===== src/rtl/alu_issue_stage_pkg.sv =====
// Shared constants and types for the ALU issue stage: opcodes, funct fields,
// ALU select codes and the registered issue entry.
package alu_issue_stage_pkg;

    localparam int unsigned XLEN = 64;

    localparam logic [6:0] OPC_OP      = 7'b0110011;
    localparam logic [6:0] OPC_OPIMM   = 7'b0010011;
    localparam logic [6:0] OPC_OP32    = 7'b0111011;
    localparam logic [6:0] OPC_OPIMM32 = 7'b0011011;
    localparam logic [6:0] OPC_LUI     = 7'b0110111;
    localparam logic [6:0] OPC_AUIPC   = 7'b0010111;

    localparam logic [2:0] F3_ADD  = 3'b000;
    localparam logic [2:0] F3_SLL  = 3'b001;
    localparam logic [2:0] F3_SLT  = 3'b010;
    localparam logic [2:0] F3_SLTU = 3'b011;
    localparam logic [2:0] F3_XOR  = 3'b100;
    localparam logic [2:0] F3_SRL  = 3'b101;
    localparam logic [2:0] F3_OR   = 3'b110;
    localparam logic [2:0] F3_AND  = 3'b111;

    localparam logic [6:0] F7_BASE = 7'b0000000;
    localparam logic [6:0] F7_ALT  = 7'b0100000;

    typedef enum logic [3:0] {
        SEL_ADD  = 4'd0,
        SEL_SUB  = 4'd1,
        SEL_SLL  = 4'd2,
        SEL_SLT  = 4'd3,
        SEL_SLTU = 4'd4,
        SEL_XOR  = 4'd5,
        SEL_SRL  = 4'd6,
        SEL_SRA  = 4'd7,
        SEL_OR   = 4'd8,
        SEL_AND  = 4'd9
    } alu_sel_e;

    typedef struct packed {
        logic [XLEN-1:0] x;
        logic [XLEN-1:0] y;
        alu_sel_e        alusel;
        logic            word;
        logic [4:0]      rd;
        logic            wen;
        logic            illegal;
    } issue_entry_t;

    // alt selects SUB/SRA; callers only raise it where the encoding allows it.
    function automatic alu_sel_e f3_to_sel(input logic [2:0] f3, input logic alt);
        alu_sel_e s;
        case (f3)
            F3_ADD:  s = alt ? SEL_SUB : SEL_ADD;
            F3_SLL:  s = SEL_SLL;
            F3_SLT:  s = SEL_SLT;
            F3_SLTU: s = SEL_SLTU;
            F3_XOR:  s = SEL_XOR;
            F3_SRL:  s = alt ? SEL_SRA : SEL_SRL;
            F3_OR:   s = SEL_OR;
            default: s = SEL_AND;
        endcase
        return s;
    endfunction

    function automatic logic is_shift(input alu_sel_e s);
        return (s == SEL_SLL) || (s == SEL_SRL) || (s == SEL_SRA);
    endfunction

endpackage


===== src/rtl/alu_issue_stage_if.sv =====
// Issue-side and execute-side handshake bundle of the ALU issue stage.
interface alu_issue_stage_if;
    import alu_issue_stage_pkg::*;

    logic            in_valid;
    logic            in_ready;
    logic [31:0]     in_instr;
    logic [XLEN-1:0] in_pc;
    logic [XLEN-1:0] in_rs1;
    logic [XLEN-1:0] in_rs2;

    logic            out_valid;
    logic            out_ready;
    logic [XLEN-1:0] out_x;
    logic [XLEN-1:0] out_y;
    logic [3:0]      out_alusel;
    logic            out_word;
    logic [4:0]      out_rd;
    logic            out_wen;
    logic            out_illegal;

    modport slave (
        input  in_valid, in_instr, in_pc, in_rs1, in_rs2, out_ready,
        output in_ready, out_valid, out_x, out_y, out_alusel, out_word,
               out_rd, out_wen, out_illegal
    );

    modport master (
        output in_valid, in_instr, in_pc, in_rs1, in_rs2, out_ready,
        input  in_ready, out_valid, out_x, out_y, out_alusel, out_word,
               out_rd, out_wen, out_illegal
    );

endinterface


===== src/rtl/alu_issue_stage_opdecode.sv =====
// Combinational RV64I integer decode: select code, prepared x/y operands,
// destination and legality for OP/OP-IMM/OP-32/OP-IMM-32/LUI/AUIPC.
module alu_opdecode
    import alu_issue_stage_pkg::*;
(
    input  logic [31:0]     instr_i,
    input  logic [XLEN-1:0] pc_i,
    input  logic [XLEN-1:0] rs1_i,
    input  logic [XLEN-1:0] rs2_i,
    output logic [XLEN-1:0] x_o,
    output logic [XLEN-1:0] y_o,
    output alu_sel_e        alusel_o,
    output logic            word_o,
    output logic [4:0]      rd_o,
    output logic            wen_o,
    output logic            illegal_o
);

    logic [6:0]      opc;
    logic [2:0]      f3;
    logic [6:0]      f7;
    logic [11:0]     imm12;
    logic [XLEN-1:0] imm_i;
    logic [XLEN-1:0] imm_u;
    logic [5:0]      shamt;
    logic            bad;

    assign opc   = instr_i[6:0];
    assign rd_o  = instr_i[11:7];
    assign f3    = instr_i[14:12];
    assign f7    = instr_i[31:25];
    assign imm12 = instr_i[31:20];
    assign imm_i = {{(XLEN-12){imm12[11]}}, imm12};
    assign imm_u = {{(XLEN-32){instr_i[31]}}, instr_i[31:12], 12'b0};

    always_comb begin
        x_o      = rs1_i;
        y_o      = rs2_i;
        alusel_o = SEL_ADD;
        word_o   = 1'b0;
        shamt    = rs2_i[5:0];
        bad      = 1'b0;

        case (opc)
            OPC_OP, OPC_OP32: begin
                word_o   = (opc == OPC_OP32);
                alusel_o = f3_to_sel(f3, f7[5]);
                if (f7 != F7_BASE && f7 != F7_ALT)
                    bad = 1'b1;
                if (f7 == F7_ALT && f3 != F3_ADD && f3 != F3_SRL)
                    bad = 1'b1;
                if (word_o && f3 != F3_ADD && f3 != F3_SLL && f3 != F3_SRL)
                    bad = 1'b1;
            end
            OPC_OPIMM, OPC_OPIMM32: begin
                word_o   = (opc == OPC_OPIMM32);
                y_o      = imm_i;
                shamt    = imm12[5:0];
                // imm[10] only distinguishes SRAI/SRAIW; there is no SUBI.
                alusel_o = f3_to_sel(f3, (f3 == F3_SRL) && imm12[10]);
                if (f3 == F3_SLL || f3 == F3_SRL) begin
                    if (word_o) begin
                        if (imm12[11:5] != F7_BASE && imm12[11:5] != F7_ALT)
                            bad = 1'b1;
                        if (f3 == F3_SLL && imm12[11:5] == F7_ALT)
                            bad = 1'b1;
                    end else if (imm12[11:6] != 6'b000000 && imm12[11:6] != 6'b010000) begin
                        bad = 1'b1;
                    end
                end
                if (word_o && f3 != F3_ADD && f3 != F3_SLL && f3 != F3_SRL)
                    bad = 1'b1;
            end
            OPC_LUI: begin
                x_o = '0;
                y_o = imm_u;
            end
            OPC_AUIPC: begin
                x_o = pc_i;
                y_o = imm_u;
            end
            default: bad = 1'b1;
        endcase

        // The ALU shifts by the whole y, so only the legal shamt bits may reach it.
        if (is_shift(alusel_o))
            y_o = word_o ? XLEN'(shamt[4:0]) : XLEN'(shamt);

        if (word_o && alusel_o == SEL_SRL)
            x_o = XLEN'(rs1_i[31:0]);
        else if (word_o && alusel_o == SEL_SRA)
            x_o = {{(XLEN-32){rs1_i[31]}}, rs1_i[31:0]};

        if (bad)
            alusel_o = SEL_ADD;
    end

    assign illegal_o = bad;
    assign wen_o     = !bad && (rd_o != 5'd0);

endmodule


===== src/rtl/alu_issue_stage.sv =====
// ALU issue stage: decodes one instruction per transfer into a single-entry
// output register behind a valid/ready handshake.
module alu_issue_stage (
    input  logic              clk,
    input  logic              rst,
    input  logic              flush,
    alu_issue_stage_if.slave  bus
);
    import alu_issue_stage_pkg::*;

    issue_entry_t    entry_q, entry_d;
    issue_entry_t    dec;
    logic            valid_q, valid_d;
    logic            xfer;

    logic [XLEN-1:0] dec_x, dec_y;
    alu_sel_e        dec_sel;
    logic            dec_word, dec_wen, dec_illegal;
    logic [4:0]      dec_rd;

    alu_opdecode u_opdecode (
        .instr_i   (bus.in_instr),
        .pc_i      (bus.in_pc),
        .rs1_i     (bus.in_rs1),
        .rs2_i     (bus.in_rs2),
        .x_o       (dec_x),
        .y_o       (dec_y),
        .alusel_o  (dec_sel),
        .word_o    (dec_word),
        .rd_o      (dec_rd),
        .wen_o     (dec_wen),
        .illegal_o (dec_illegal)
    );

    always_comb begin
        dec         = '0;
        dec.x       = dec_x;
        dec.y       = dec_y;
        dec.alusel  = dec_sel;
        dec.word    = dec_word;
        dec.rd      = dec_rd;
        dec.wen     = dec_wen;
        dec.illegal = dec_illegal;
    end

    assign bus.in_ready = !valid_q || bus.out_ready;
    assign xfer         = bus.in_valid && bus.in_ready;

    // Flush outranks a same-cycle transfer, which is then dropped.
    always_comb begin
        valid_d = valid_q;
        entry_d = entry_q;
        if (flush) begin
            valid_d = 1'b0;
        end else if (xfer) begin
            valid_d = 1'b1;
            entry_d = dec;
        end else if (bus.out_ready) begin
            valid_d = 1'b0;
        end
    end

    always_ff @(posedge clk) begin
        if (rst) begin
            valid_q <= 1'b0;
            entry_q <= '0;
        end else begin
            valid_q <= valid_d;
            entry_q <= entry_d;
        end
    end

    assign bus.out_valid   = valid_q;
    assign bus.out_x       = entry_q.x;
    assign bus.out_y       = entry_q.y;
    assign bus.out_alusel  = entry_q.alusel;
    assign bus.out_word    = entry_q.word;
    assign bus.out_rd      = entry_q.rd;
    assign bus.out_wen     = entry_q.wen;
    assign bus.out_illegal = entry_q.illegal;

endmodule


===== src/flat_wrapper.sv =====
// flat-port wrapper written by rule: the top's interface ports become plain ports
module alu_issue_stage_flat import alu_issue_stage_pkg::*;
  (clk, rst, flush, bus_in_valid, bus_in_instr, bus_in_pc, bus_in_rs1, bus_in_rs2, bus_out_ready, bus_in_ready, bus_out_valid, bus_out_x, bus_out_y, bus_out_alusel, bus_out_word, bus_out_rd, bus_out_wen, bus_out_illegal);
  alu_issue_stage_if bus_i ();
  input  logic clk;
  input  logic rst;
  input  logic flush;
  input wire logic [$bits(bus_i.in_valid)-1:0] bus_in_valid;
  input wire logic [$bits(bus_i.in_instr)-1:0] bus_in_instr;
  input wire logic [$bits(bus_i.in_pc)-1:0] bus_in_pc;
  input wire logic [$bits(bus_i.in_rs1)-1:0] bus_in_rs1;
  input wire logic [$bits(bus_i.in_rs2)-1:0] bus_in_rs2;
  input wire logic [$bits(bus_i.out_ready)-1:0] bus_out_ready;
  output wire logic [$bits(bus_i.in_ready)-1:0] bus_in_ready;
  output wire logic [$bits(bus_i.out_valid)-1:0] bus_out_valid;
  output wire logic [$bits(bus_i.out_x)-1:0] bus_out_x;
  output wire logic [$bits(bus_i.out_y)-1:0] bus_out_y;
  output wire logic [$bits(bus_i.out_alusel)-1:0] bus_out_alusel;
  output wire logic [$bits(bus_i.out_word)-1:0] bus_out_word;
  output wire logic [$bits(bus_i.out_rd)-1:0] bus_out_rd;
  output wire logic [$bits(bus_i.out_wen)-1:0] bus_out_wen;
  output wire logic [$bits(bus_i.out_illegal)-1:0] bus_out_illegal;
  assign bus_i.in_valid = bus_in_valid;
  assign bus_i.in_instr = bus_in_instr;
  assign bus_i.in_pc = bus_in_pc;
  assign bus_i.in_rs1 = bus_in_rs1;
  assign bus_i.in_rs2 = bus_in_rs2;
  assign bus_i.out_ready = bus_out_ready;
  assign bus_in_ready = bus_i.in_ready;
  assign bus_out_valid = bus_i.out_valid;
  assign bus_out_x = bus_i.out_x;
  assign bus_out_y = bus_i.out_y;
  assign bus_out_alusel = bus_i.out_alusel;
  assign bus_out_word = bus_i.out_word;
  assign bus_out_rd = bus_i.out_rd;
  assign bus_out_wen = bus_i.out_wen;
  assign bus_out_illegal = bus_i.out_illegal;
  alu_issue_stage u_core (.clk(clk), .rst(rst), .flush(flush), .bus(bus_i));
endmodule

===== config.mk =====
export PLATFORM = asap7
export DESIGN_NAME = alu_issue_stage_flat
export DESIGN_NICKNAME = d
export VERILOG_FILES = /design/src/rtl/alu_issue_stage_pkg.sv /design/src/rtl/alu_issue_stage_if.sv /design/src/rtl/alu_issue_stage_opdecode.sv /design/src/rtl/alu_issue_stage.sv /design/src/flat_wrapper.sv
export SDC_FILE = /design/constraint.sdc
export NUM_CORES = 1
export LEC_CHECK = 0
export BUFFER_PORTS_ARGS = -buffer_cell BUFx2_ASAP7_75t_R
export CAP_MARGIN = 5
export CORE_MARGIN = 1
export CORE_UTILIZATION = 35
export CORNER = TC
export CTS_CLUSTER_DIAMETER = 20
export DETAILED_ROUTE_END_ITERATION = 8
export SYNTH_ARGS = -nofsm -noshare
export SYNTH_HDL_FRONTEND = slang
export SYNTH_SLANG_ARGS = --single-unit

===== constraint.sdc =====
# times in ps, capacitances in fF
create_clock -name clk -period 260 [get_ports clk]
set_input_delay 0 -clock clk [delete_from_list [all_inputs] [get_ports clk]]
set_output_delay 0 -clock clk [all_outputs]
set_load 1 [all_outputs]

==> flow_summary.yaml, run 1 <==
status:
  status: "complete, no violations"
floorplan:
  start_util_pct: 35.7
  die_area_um2: 404
  die_w_um: 20.1
  rows: 66
  core_area_um2: 321
  die_h_um: 20.1
  ios: 371
logic_synthesis:
  async_flop_share_pct: 0
  synth-main-ff-cell: "DFFHQNx1"
  syn_avg_cell_area_um2: 0.113
  synthTopCellsByArea: "DFFHQNx1 36%, OA21x2 11%, INVx1 8.3%, OA211x2 8.0%, AND2x2 7.8%"
  yosysSeqAreaShare_pct: 35.8
  ys_ff_latch: 141
  synth_cells: 1016
  synth_nets: 1245
  synth_most_common_cell: "INVx1"
  synth_top_area_share_pct: 35.8
  synth_top_area_cell: "DFFHQNx1"
  ys_warn_count: 1
  synthTopCellsByCount: "217 x INVx1, 141 x DFFHQNx1, 122 x OA21x2, 103 x AND2x2, 93 x AND3x1"
  netlist_area_um2: 115
  synth.distinct_cells: 31
clocking:
  cts_sinks: 141
  clockBufferDepth: 2
  ctsRootBufferMaster: "BUFx4"
  numCtsBuffers: 17
  worstSkewPairLatency_ps: 85
  tritoncts: "done"
  h-tree-depth: 4
  cts.clk_slew.worst_paths_ps: 17
global_routing:
  grt_pass1_vias: 11300
  grt_max_degree: 59
  track_usage_pct: 10.9
  overflow: 0
  grt_pass1_wl_um: 5620
cells_and_area:
  num-nets-final: 2073
  n_fill_cell: 1593
  syn2layout_area_growth_pct: 60.7
  diodes: 0
  drive_gt1_share_pct: 67.3
  multi_input_area_um2: 56.8
  ff_latch_area_um2: 41.1
routing:
  first_iter_violations: 251
  wl_um: 4020
  drc_errors: 0
  wire_per_inst_um: 2.02
  routed-via-count: 12600
  ant_nets: 0
  viasPerCell: 6.34
  dr.pass1.iters: 6
placed_design:
  dp_hpwl_um: 2590
  port-buffer-count: 370
  gp_routability_congestion: 0.557
  place_ws_ps: 9.38
power:
  total_power_mw: 1.84
  leakage_nw: 183
  p_per_area_nw_per_um2: 9960
  peakVddDrop_uv: 4610
critical_path:
  startpoint_type: "register"
  crit_type: "reg -> reg"
  cp.required_ps: 326
  end_kind: "register"
  cp.arrival_ps: 319
  critPathMaxFanout: 23
worst_hold_path:
  hold_class: "in -> reg"
timing:
  relSlewSlack_pct: 53.1
  final_hold_viol_count: 0
  worst_pin_slew_ps: 150
  fin_worst_hold_slack_ps: 2.93
  fmax_mhz: 3960
  clock_skew_ps: 5.44
  setup_slack_ps: 7.38
  period_share_pct: 97.2
  setup_viol_count_final: 0
  period_minus_slack_ps: 253
  setup_tns_ps: 0
  drv_slew: 0
run:
  max-cap-violations: 0
## cells by family (layout without fill, tap and decap cells)
family                    Yosys count  after routing  share of synthesized area [%]
AOI/OAI and AO/OA                 273            273                           26.6
xor gates and xnor gates            1              1                          0.140
buffers and inverters             308           1148                           14.7
DFF                               141            141                           35.8
and+or+nand+nor                   293            293                           22.7
## placed cells by master (no fill, tap or decap), drive strengths merged
cell type,n
AND4,3
NAND2,7
OR2,7
XOR2,1
AO22,2
AND2,103
AO21,26
DFFHQN,141
AND5,2
AO32,4
OA33,1
OA21,122
NOR3,1
AO221,5
AOI211,1
AOI221,1
OR3,68
INV,224
NOR2,3
OR5,5
OA211,79
AND3,93
OAI22,32
BUF,924
OR4,1
## power by group
part | internal, mW | total (mW) | switching (mW)
Sequential | 0.689 | 0.702 | 0.0133
Clock | 0.418 | 0.688 | 0.270
Combinational | 0.271 | 0.447 | 0.176
Total | 1.38 | 1.84 | 0.459
## worst paths after layout
check                                           from                    to  slack [ps]  cells past startpoint
worst max-delay path            u_core.bus.out_valid  u_core.bus.out_x[53]           7                      5
worst min-delay path                   bus_in_pc[49]  u_core.bus.out_x[49]           3                      7
worst max register to register  u_core.bus.out_valid  u_core.bus.out_x[53]           7                      5
worst min register to register  u_core.bus.out_x[43]  u_core.bus.out_x[43]          52                      1
## cell type report
type / instances / share of cell area, %
Clock buffer: 25 / 2.77
Clock inverter: 6 / 0.269
Inverter: 218 / 5.18
Multi-Input combinational cell: 567 / 30.8
Sequential cell: 141 / 22.3
Tap cell: 132 / 2.09
Timing Repair Buffer: 899 / 36.6
## worst max-delay path, stage by stage (launching register included)
cell and delay, ps:
DFFHQNx1 61, NOR2x1 18, OR3x2 44, OR3x1 40, BUFx6f 34, OAI22x1 25
## sequential cells by signal (all words and copies together), names as in the netlist
name                    count
u_core.bus.out_x           64
u_core.bus.out_word         1
u_core.bus.out_wen          1
u_core.bus.out_illegal      1
u_core.bus.out_valid        1
u_core.bus.out_alusel       4
u_core.bus.out_rd           5
u_core.bus.out_y           64
## stage by stage
step	utilization [%]	std cells	instance area, um^2
detailed placement	44.2	1460	142
finish	57.4	1988	184
CTS	52.8	1792	170
floorplan	-	1016	115
global route	57.4	1988	184
global placement	44.2	1460	142
## per-layer routing
layer	part of all wire, %	global-route usage (%)	vias to the layer above	wire length [um]
M7	0	0	-	0
M4	11	5.26	235	448
M3	49	21.3	943	1950
M6	0	0	0	0
M2	34	21.8	6416	1380
M5	5.9	4.94	0	238
M1	-	-	5007	-
## timing repair
action	in CTS	in global routing
setup buffers	0	1
gates resized for setup	0	6
hold buffers	301	193
endpoints found under the hold margin	141	94
setup endpoints to repair	0	40
Note: power is estimated with default switching activity, not from simulation.
==> run 2: changes to the inputs <==
--- a/config.mk
+++ b/config.mk
@@ -7,5 +7,5 @@
 export LEC_CHECK = 0
 export BUFFER_PORTS_ARGS = -buffer_cell BUFx2_ASAP7_75t_R
-export CAP_MARGIN = 5
+export CAP_MARGIN = 20
 export CORE_MARGIN = 1
 export CORE_UTILIZATION = 35
==> constraint.sdc (replaced) <==
# times in ps, capacitances in fF
create_clock -name clk -period 260 [get_ports clk]
set_input_delay 52 -clock clk [delete_from_list [all_inputs] [get_ports clk]]
set_output_delay 52 -clock clk [all_outputs]
set_load 1 [all_outputs]
==> flow_summary.yaml, run 2 (synthesis gave the netlist of run 1 again) <==
power:
  p_sw_share_pct: 24.9
  total_power_mw: 1.72
  p_int_mw: 1.29
  comb_power_share_pct: 19.2
  p_per_area_nw_per_um2: 11300
  pwr-share-clk_pct: 39.9
  leakage_nw: 154
  power_switching_mw: 0.426
  peakVddDrop_uv: 5360
  seq_power_share_pct: 40.9
timing:
  setup_slack_ps: 4.13
  period_share_pct: 98.4
  clock_skew_ps: 7.01
  fmax_mhz: 3910
  relSlewSlack_pct: 68.0
  rsz0062_at_grt: "yes"
  final_hold_viol_count: 0
  period_minus_slack_ps: 256
  worst_pin_slew_ps: 102
  setup_viol_count_final: 0
  fin_worst_hold_slack_ps: 9.09
  drv_slew: 0
floorplan:
  die_w_um: 20.1
  core_area_um2: 321
  die_h_um: 20.1
  die_area_um2: 404
  ios: 371
  rows: 66
  start_util_pct: 35.7
global_routing:
  overflow: 0
  track_usage_pct: 10.4
  grt_pass1_wl_um: 5290
  grt_max_degree: 47
  grt_pass1_vias: 9950
cells_and_area:
  drive_gt1_share_pct: 56.7
  diodes: 0
  n_fill_cell: 1789
  num-nets-final: 1616
  multi_input_area_um2: 56.9
  instances_no_fill: 1531
  ff_latch_area_um2: 41.1
  final_common_cell: "BUFx2"
  mostFrequentLayoutCells: "372 x BUFx2, 216 x INVx1, 141 x DFFHQNx1"
  syn2layout_area_growth_pct: 32.7
critical_path:
  cp.buffers_inverters: 2
  cp.required_ps: 338
  crit_chain: "NOR2x1 > OR3x1 > BUFx4f > BUFx6f > AND2x2 > OA21x2"
  critPathMaxFanout: 27
  worst_path_largest_cell_delay_ps: 59
  startpoint_type: "register"
  crit_path_top_delay_cell: "DFFHQNx1"
  crit_type: "reg -> reg"
  end_kind: "register"
  crit_family: "simple AND/OR/NAND/NOR gates"
  cp.arrival_ps: 334
clocking:
  cts_sinks: 141
  cts.clk_slew.worst_paths_ps: 18
  clockBufferDepth: 2
  numCtsBuffers: 17
  worstSkewPairLatency_ps: 86
  tritoncts: "done"
  h-tree-depth: 4
  ctsRootBufferMaster: "BUFx4"
routing:
  first_iter_violations: 242
  drc_errors: 0
  dr.pass1.iters: 4
  routed-via-count: 10300
  wire_per_inst_um: 2.31
  ant_nets: 0
  viasPerCell: 6.72
  wl_um: 3530
placed_design:
  dp.cells: 1495
  dp_hpwl_um: 2690
  gp_routability_congestion: 0.572
  port-buffer-count: 370
  place_ws_ps: -37.3
worst_hold_path:
  hold_class: "in -> reg"
status:
  status: "complete, no violations"
run:
  max-cap-violations: 0
-- run 2: cell types whose count changed in the layout (fill, tap and decap cells not counted), moves of 5 or more --
cell    delta
BUFx2    -494
BUFx3     +22
BUFx6f    +13
BUFx4f     +5
-- run 2: worst reg2reg max path, delay by kind of cell (launching register included) --
family	cells	stage delay (ps)
flip-flops	1	59
AO/OA/AOI/OAI	1	23
buffers and inverters	2	72
AND/OR/NAND/NOR	3	93
-- run 2: area by class of cell --
cell class	instances	share of cell area [%]
clock buffers	25	3.33
clock inverters	6	0.325
inverters	218	6.28
multi-input cells	567	37.3
flip-flops and latches	141	27.0
well taps	132	2.53
repair buffers	442	23.2
-- run 2: layer usage --
metal  vias to the layer above  part of all wire [%]  wire [um]  global-route usage [%]
M5                           0                   8.5        299                    5.53
M3                         712                    42       1480                    18.3
M7                           -                     0          0                       0
M2                        5239                    38       1330                    22.4
M1                        4093                     -          -                       -
M6                           0                     0          0                       0
M4                         243                    12        414                    5.11
-- run 2: final timing paths --
path / endpoint / depth (start not counted) / slack [ps] / start
worst max-delay path: u_core.bus.out_y[42] / 6 / 4 / u_core.bus.out_valid
worst min-delay path: u_core.bus.out_x[36] / 4 / 9 / bus_in_rs1[36]
worst max register to register: u_core.bus.out_y[42] / 6 / 4 / u_core.bus.out_valid
worst min register to register: u_core.bus.out_x[47] / 1 / 52 / u_core.bus.out_x[47]
-- run 2: timing repair --
| item | CTS | global route |
|---|---|---|
| gates resized for setup | 0 | 12 |
| hold buffers | 3 | 0 |
| hold endpoints to repair | 2 | 0 |
| setup endpoints to repair | 8 | 67 |
| cloned | 0 | 2 |
| pin swaps | 1 | 1 |
| setup buffers | 1 | 0 |
-- run 2: through the flow --
| step | cell area, um^2 | utilization (%) | TNS [ps] |
|---|---|---|---|
| 2_1_floorplan | 115 | - | -128 |
| 3_3_place_gp | 146 | 45.4 | -4000 |
| 3_5_place_dp | 146 | 45.4 | -4041 |
| 4_1_cts | 152 | 47.2 | 0 |
| 5_1_grt | 152 | 47.4 | -73.8 |
| 6_report | 152 | 47.4 | 0 |
-- run 2: power by group through the flow --
| stage | combinational, mW | clock, mW | sequential (mW) |
|---|---|---|---|
| after floorplan | 0.193 | 0 | 0.721 |
| after global placement | 0.326 | 0 | 0.722 |
| after detailed placement | 0.327 | 0 | 0.722 |
| after CTS | 0.329 | 0.692 | 0.702 |
| after global routing | 0.346 | 0.711 | 0.702 |
| final | 0.329 | 0.684 | 0.702 |
==> run 3: changes to the inputs <==
ABC_AREA = 1   (was unset)
==> flow_summary.yaml, run 3 <==
status:
  status: "finished with violations"
  failed_checks: "setup timing"
logic_synthesis:
  synth_top_area_share_pct: 30.0
  synthTopCellsByArea: "DFFHQNx1 30%, AOI21x1 14%, INVx1 8.2%, AO21x1 8.1%, OAI21x1 7.8%"
  synth-main-ff-cell: "DFFHQNx1"
  synthTopCellsByCount: "257 x INVx1, 165 x AOI21x1, 141 x DFFHQNx1, 127 x AO21x1, 96 x NAND2x1"
  synth_nets: 1463
  synth_cells: 1234
  netlist_area_um2: 137
  ys_ff_latch: 141
  synth_most_common_cell: "INVx1"
  syn_avg_cell_area_um2: 0.111
  async_flop_share_pct: 0
  ys_warn_count: 1
  synth.distinct_cells: 28
  synth_top_area_cell: "DFFHQNx1"
  yosysSeqAreaShare_pct: 30.0
critical_path:
  ff2ff_setup_slack_ps: -2
  crit_type: "reg -> out"
  timing.rr.end: "u_core.bus.out_y[45]"
  startpoint_type: "register"
  crit_family: "flip-flops"
  end_kind: "output port"
  ff2ff_path_depth: 6
  cp_common_cell: "BUFx3"
  r2r_start: "u_core.bus.out_valid"
  crit_path_top_delay_cell: "DFFHQNx1"
  cp.arrival_ps: 212
  critPathMaxFanout: 2
  cp.required_ps: 208
  cp.buffers_inverters: 3
  worst_path_largest_cell_delay_ps: 60
  crit_chain: "NOR2x1 > BUFx3 > INVx2 > BUFx3"
routing:
  m2_length_um: 1510
  viasPerCell: 6.49
  drc_errors: 0
  wire_per_inst_um: 2.08
  routed-via-count: 12200
  wl_m3_um: 1750
  first_iter_violations: 148
  ant_nets: 0
  wl_um: 3890
  dr_wl_m4_um: 421
  dr.pass1.iters: 4
placed_design:
  dp.cells: 1743
  port-buffer-count: 370
  dp_hpwl_um: 3010
  place_ws_ps: -52.5
  gp_routability_congestion: 0.560
cells_and_area:
  drive_gt1_share_pct: 41.7
  diodes: 0
  syn2layout_area_growth_pct: 35.3
  n_fill_cell: 2116
  multi_input_area_um2: 76.4
  instances_no_fill: 1874
  mostFrequentLayoutCells: "465 x BUFx2, 249 x INVx1, 165 x AOI21x1"
  ff_latch_area_um2: 41.1
  num-nets-final: 1946
  postLayoutCoreUtil_pct: 48.4
  final_common_cell: "BUFx2"
global_routing:
  overflow: 0
  grt_pass1_wl_um: 6060
  grt_max_degree: 43
  grt_pass1_vias: 11700
  track_usage_pct: 9.93
power:
  leakage_nw: 169
  peakVddDrop_uv: 4270
  p_per_area_nw_per_um2: 9970
clocking:
  ctsRootBufferMaster: "BUFx4"
  cts.clk_slew.worst_paths_ps: 18
  numCtsBuffers: 17
  worstSkewPairLatency_ps: 88
  tritoncts: "done"
  clockBufferDepth: 2
  h-tree-depth: 4
  cts_sinks: 141
timing:
  rsz0062_at_grt: "yes"
  worst_pin_slew_ps: 131
  drv_slew: 0
  relSlewSlack_pct: 59.2
  clock_skew_ps: 6.65
  setup_slack_ps: -4.33
  period_minus_slack_ps: 264
  period_share_pct: 102
  final_hold_viol_count: 0
  fmax_mhz: 3780
  setup_viol_count_final: 14
worst_hold_path:
  min_from: "bus_in_rs2[59]"
  hold_class: "in -> reg"
  holdPathEnd: "u_core.bus.out_y[59]"
  hold_depth: 5
run:
  max-cap-violations: 0
floorplan:
  ios: 371
  die_h_um: 21.8
  die_w_um: 21.8
  die_area_um2: 475
  core_area_um2: 383
  start_util_pct: 35.8
  rows: 72
-- run 3: worst register-to-register path, stage delays in order (launching register included) --
cell and delay [ps]:
DFFHQNx1 60, NOR2x1 19, NOR2x1 37, INVx4 30
BUFx6f 39, AO21x1 47, AOI21x1 13
-- run 3: how the worst max path moves through the flow --
stage / startpoint / endpoint / slack [ps] / cells past startpoint
after floorplan: bus_in_instr[14] / u_core.bus.out_y[21] / -29 / 12
after global placement: bus_in_instr[0] / u_core.bus.out_y[24] / -49 / 11
after detailed placement: bus_in_instr[0] / u_core.bus.out_y[22] / -52 / 11
after CTS: u_core.bus.out_valid / bus_in_ready / -8 / 4
after global routing: u_core.bus.out_valid / bus_in_ready / -17 / 4
final: u_core.bus.out_valid / bus_in_ready / -4 / 4
-- run 3: area by class of cell --
class	count	share of cell area, %
inverters	261	6.40
clock buffers	20	2.40
repair buffers	566	24.7
flip-flops and latches	141	22.2
multi-input cells	730	41.2
well taps	144	2.26
clock inverters	12	0.857
-- run 3: kinds of logic after synthesis --
family | share of synthesized area [%]
simple gates | 19.2
compound gates | 36.3
flops | 30.0
buf+inv | 14.4
-- run 3: repair_timing --
item / in CTS / in global routing
hold buffers: 59 / 38
pin swaps: 1 / 0
gates resized for setup: 2 / 0
setup buffers: 1 / 1
setup endpoints to repair: 3 / 78
hold endpoints to repair: 57 / 38
-- run 3: per-layer routing --
| metal | vias up | track usage, % | part of all wire, % |
|---|---|---|---|
| M7 | - | 0 | 0 |
| M6 | 0 | 0 | 0 |
| M5 | 0 | 3.77 | 5.4 |
| M4 | 213 | 4.67 | 11 |
| M3 | 759 | 18.3 | 45 |
| M2 | 6314 | 22.1 | 39 |
| M1 | 4884 | - | - |
-- run 3: through the flow --
| step | setup TNS [ps] | power [mW] | hold slack, ps | instance area [um^2] |
|---|---|---|---|---|
| 2_1_floorplan | -1906 | 1.00 | 59.6 | 138 |
| 3_3_place_gp | -4639 | 1.16 | 65.9 | 172 |
| 3_5_place_dp | -4937 | 1.16 | 66.0 | 172 |
| 4_1_cts | -8.54 | 1.85 | 0.128 | 183 |
| 5_1_grt | -470 | 1.91 | -0.116 | 185 |
| 6_report | -15.9 | 1.85 | 4.38 | 185 |
-- run 3: where the power goes --
group	leakage, nW	switching [mW]	internal, mW
logic	129	0.229	0.224
clock network	8.19	0.297	0.388
registers	31.6	0.0172	0.694
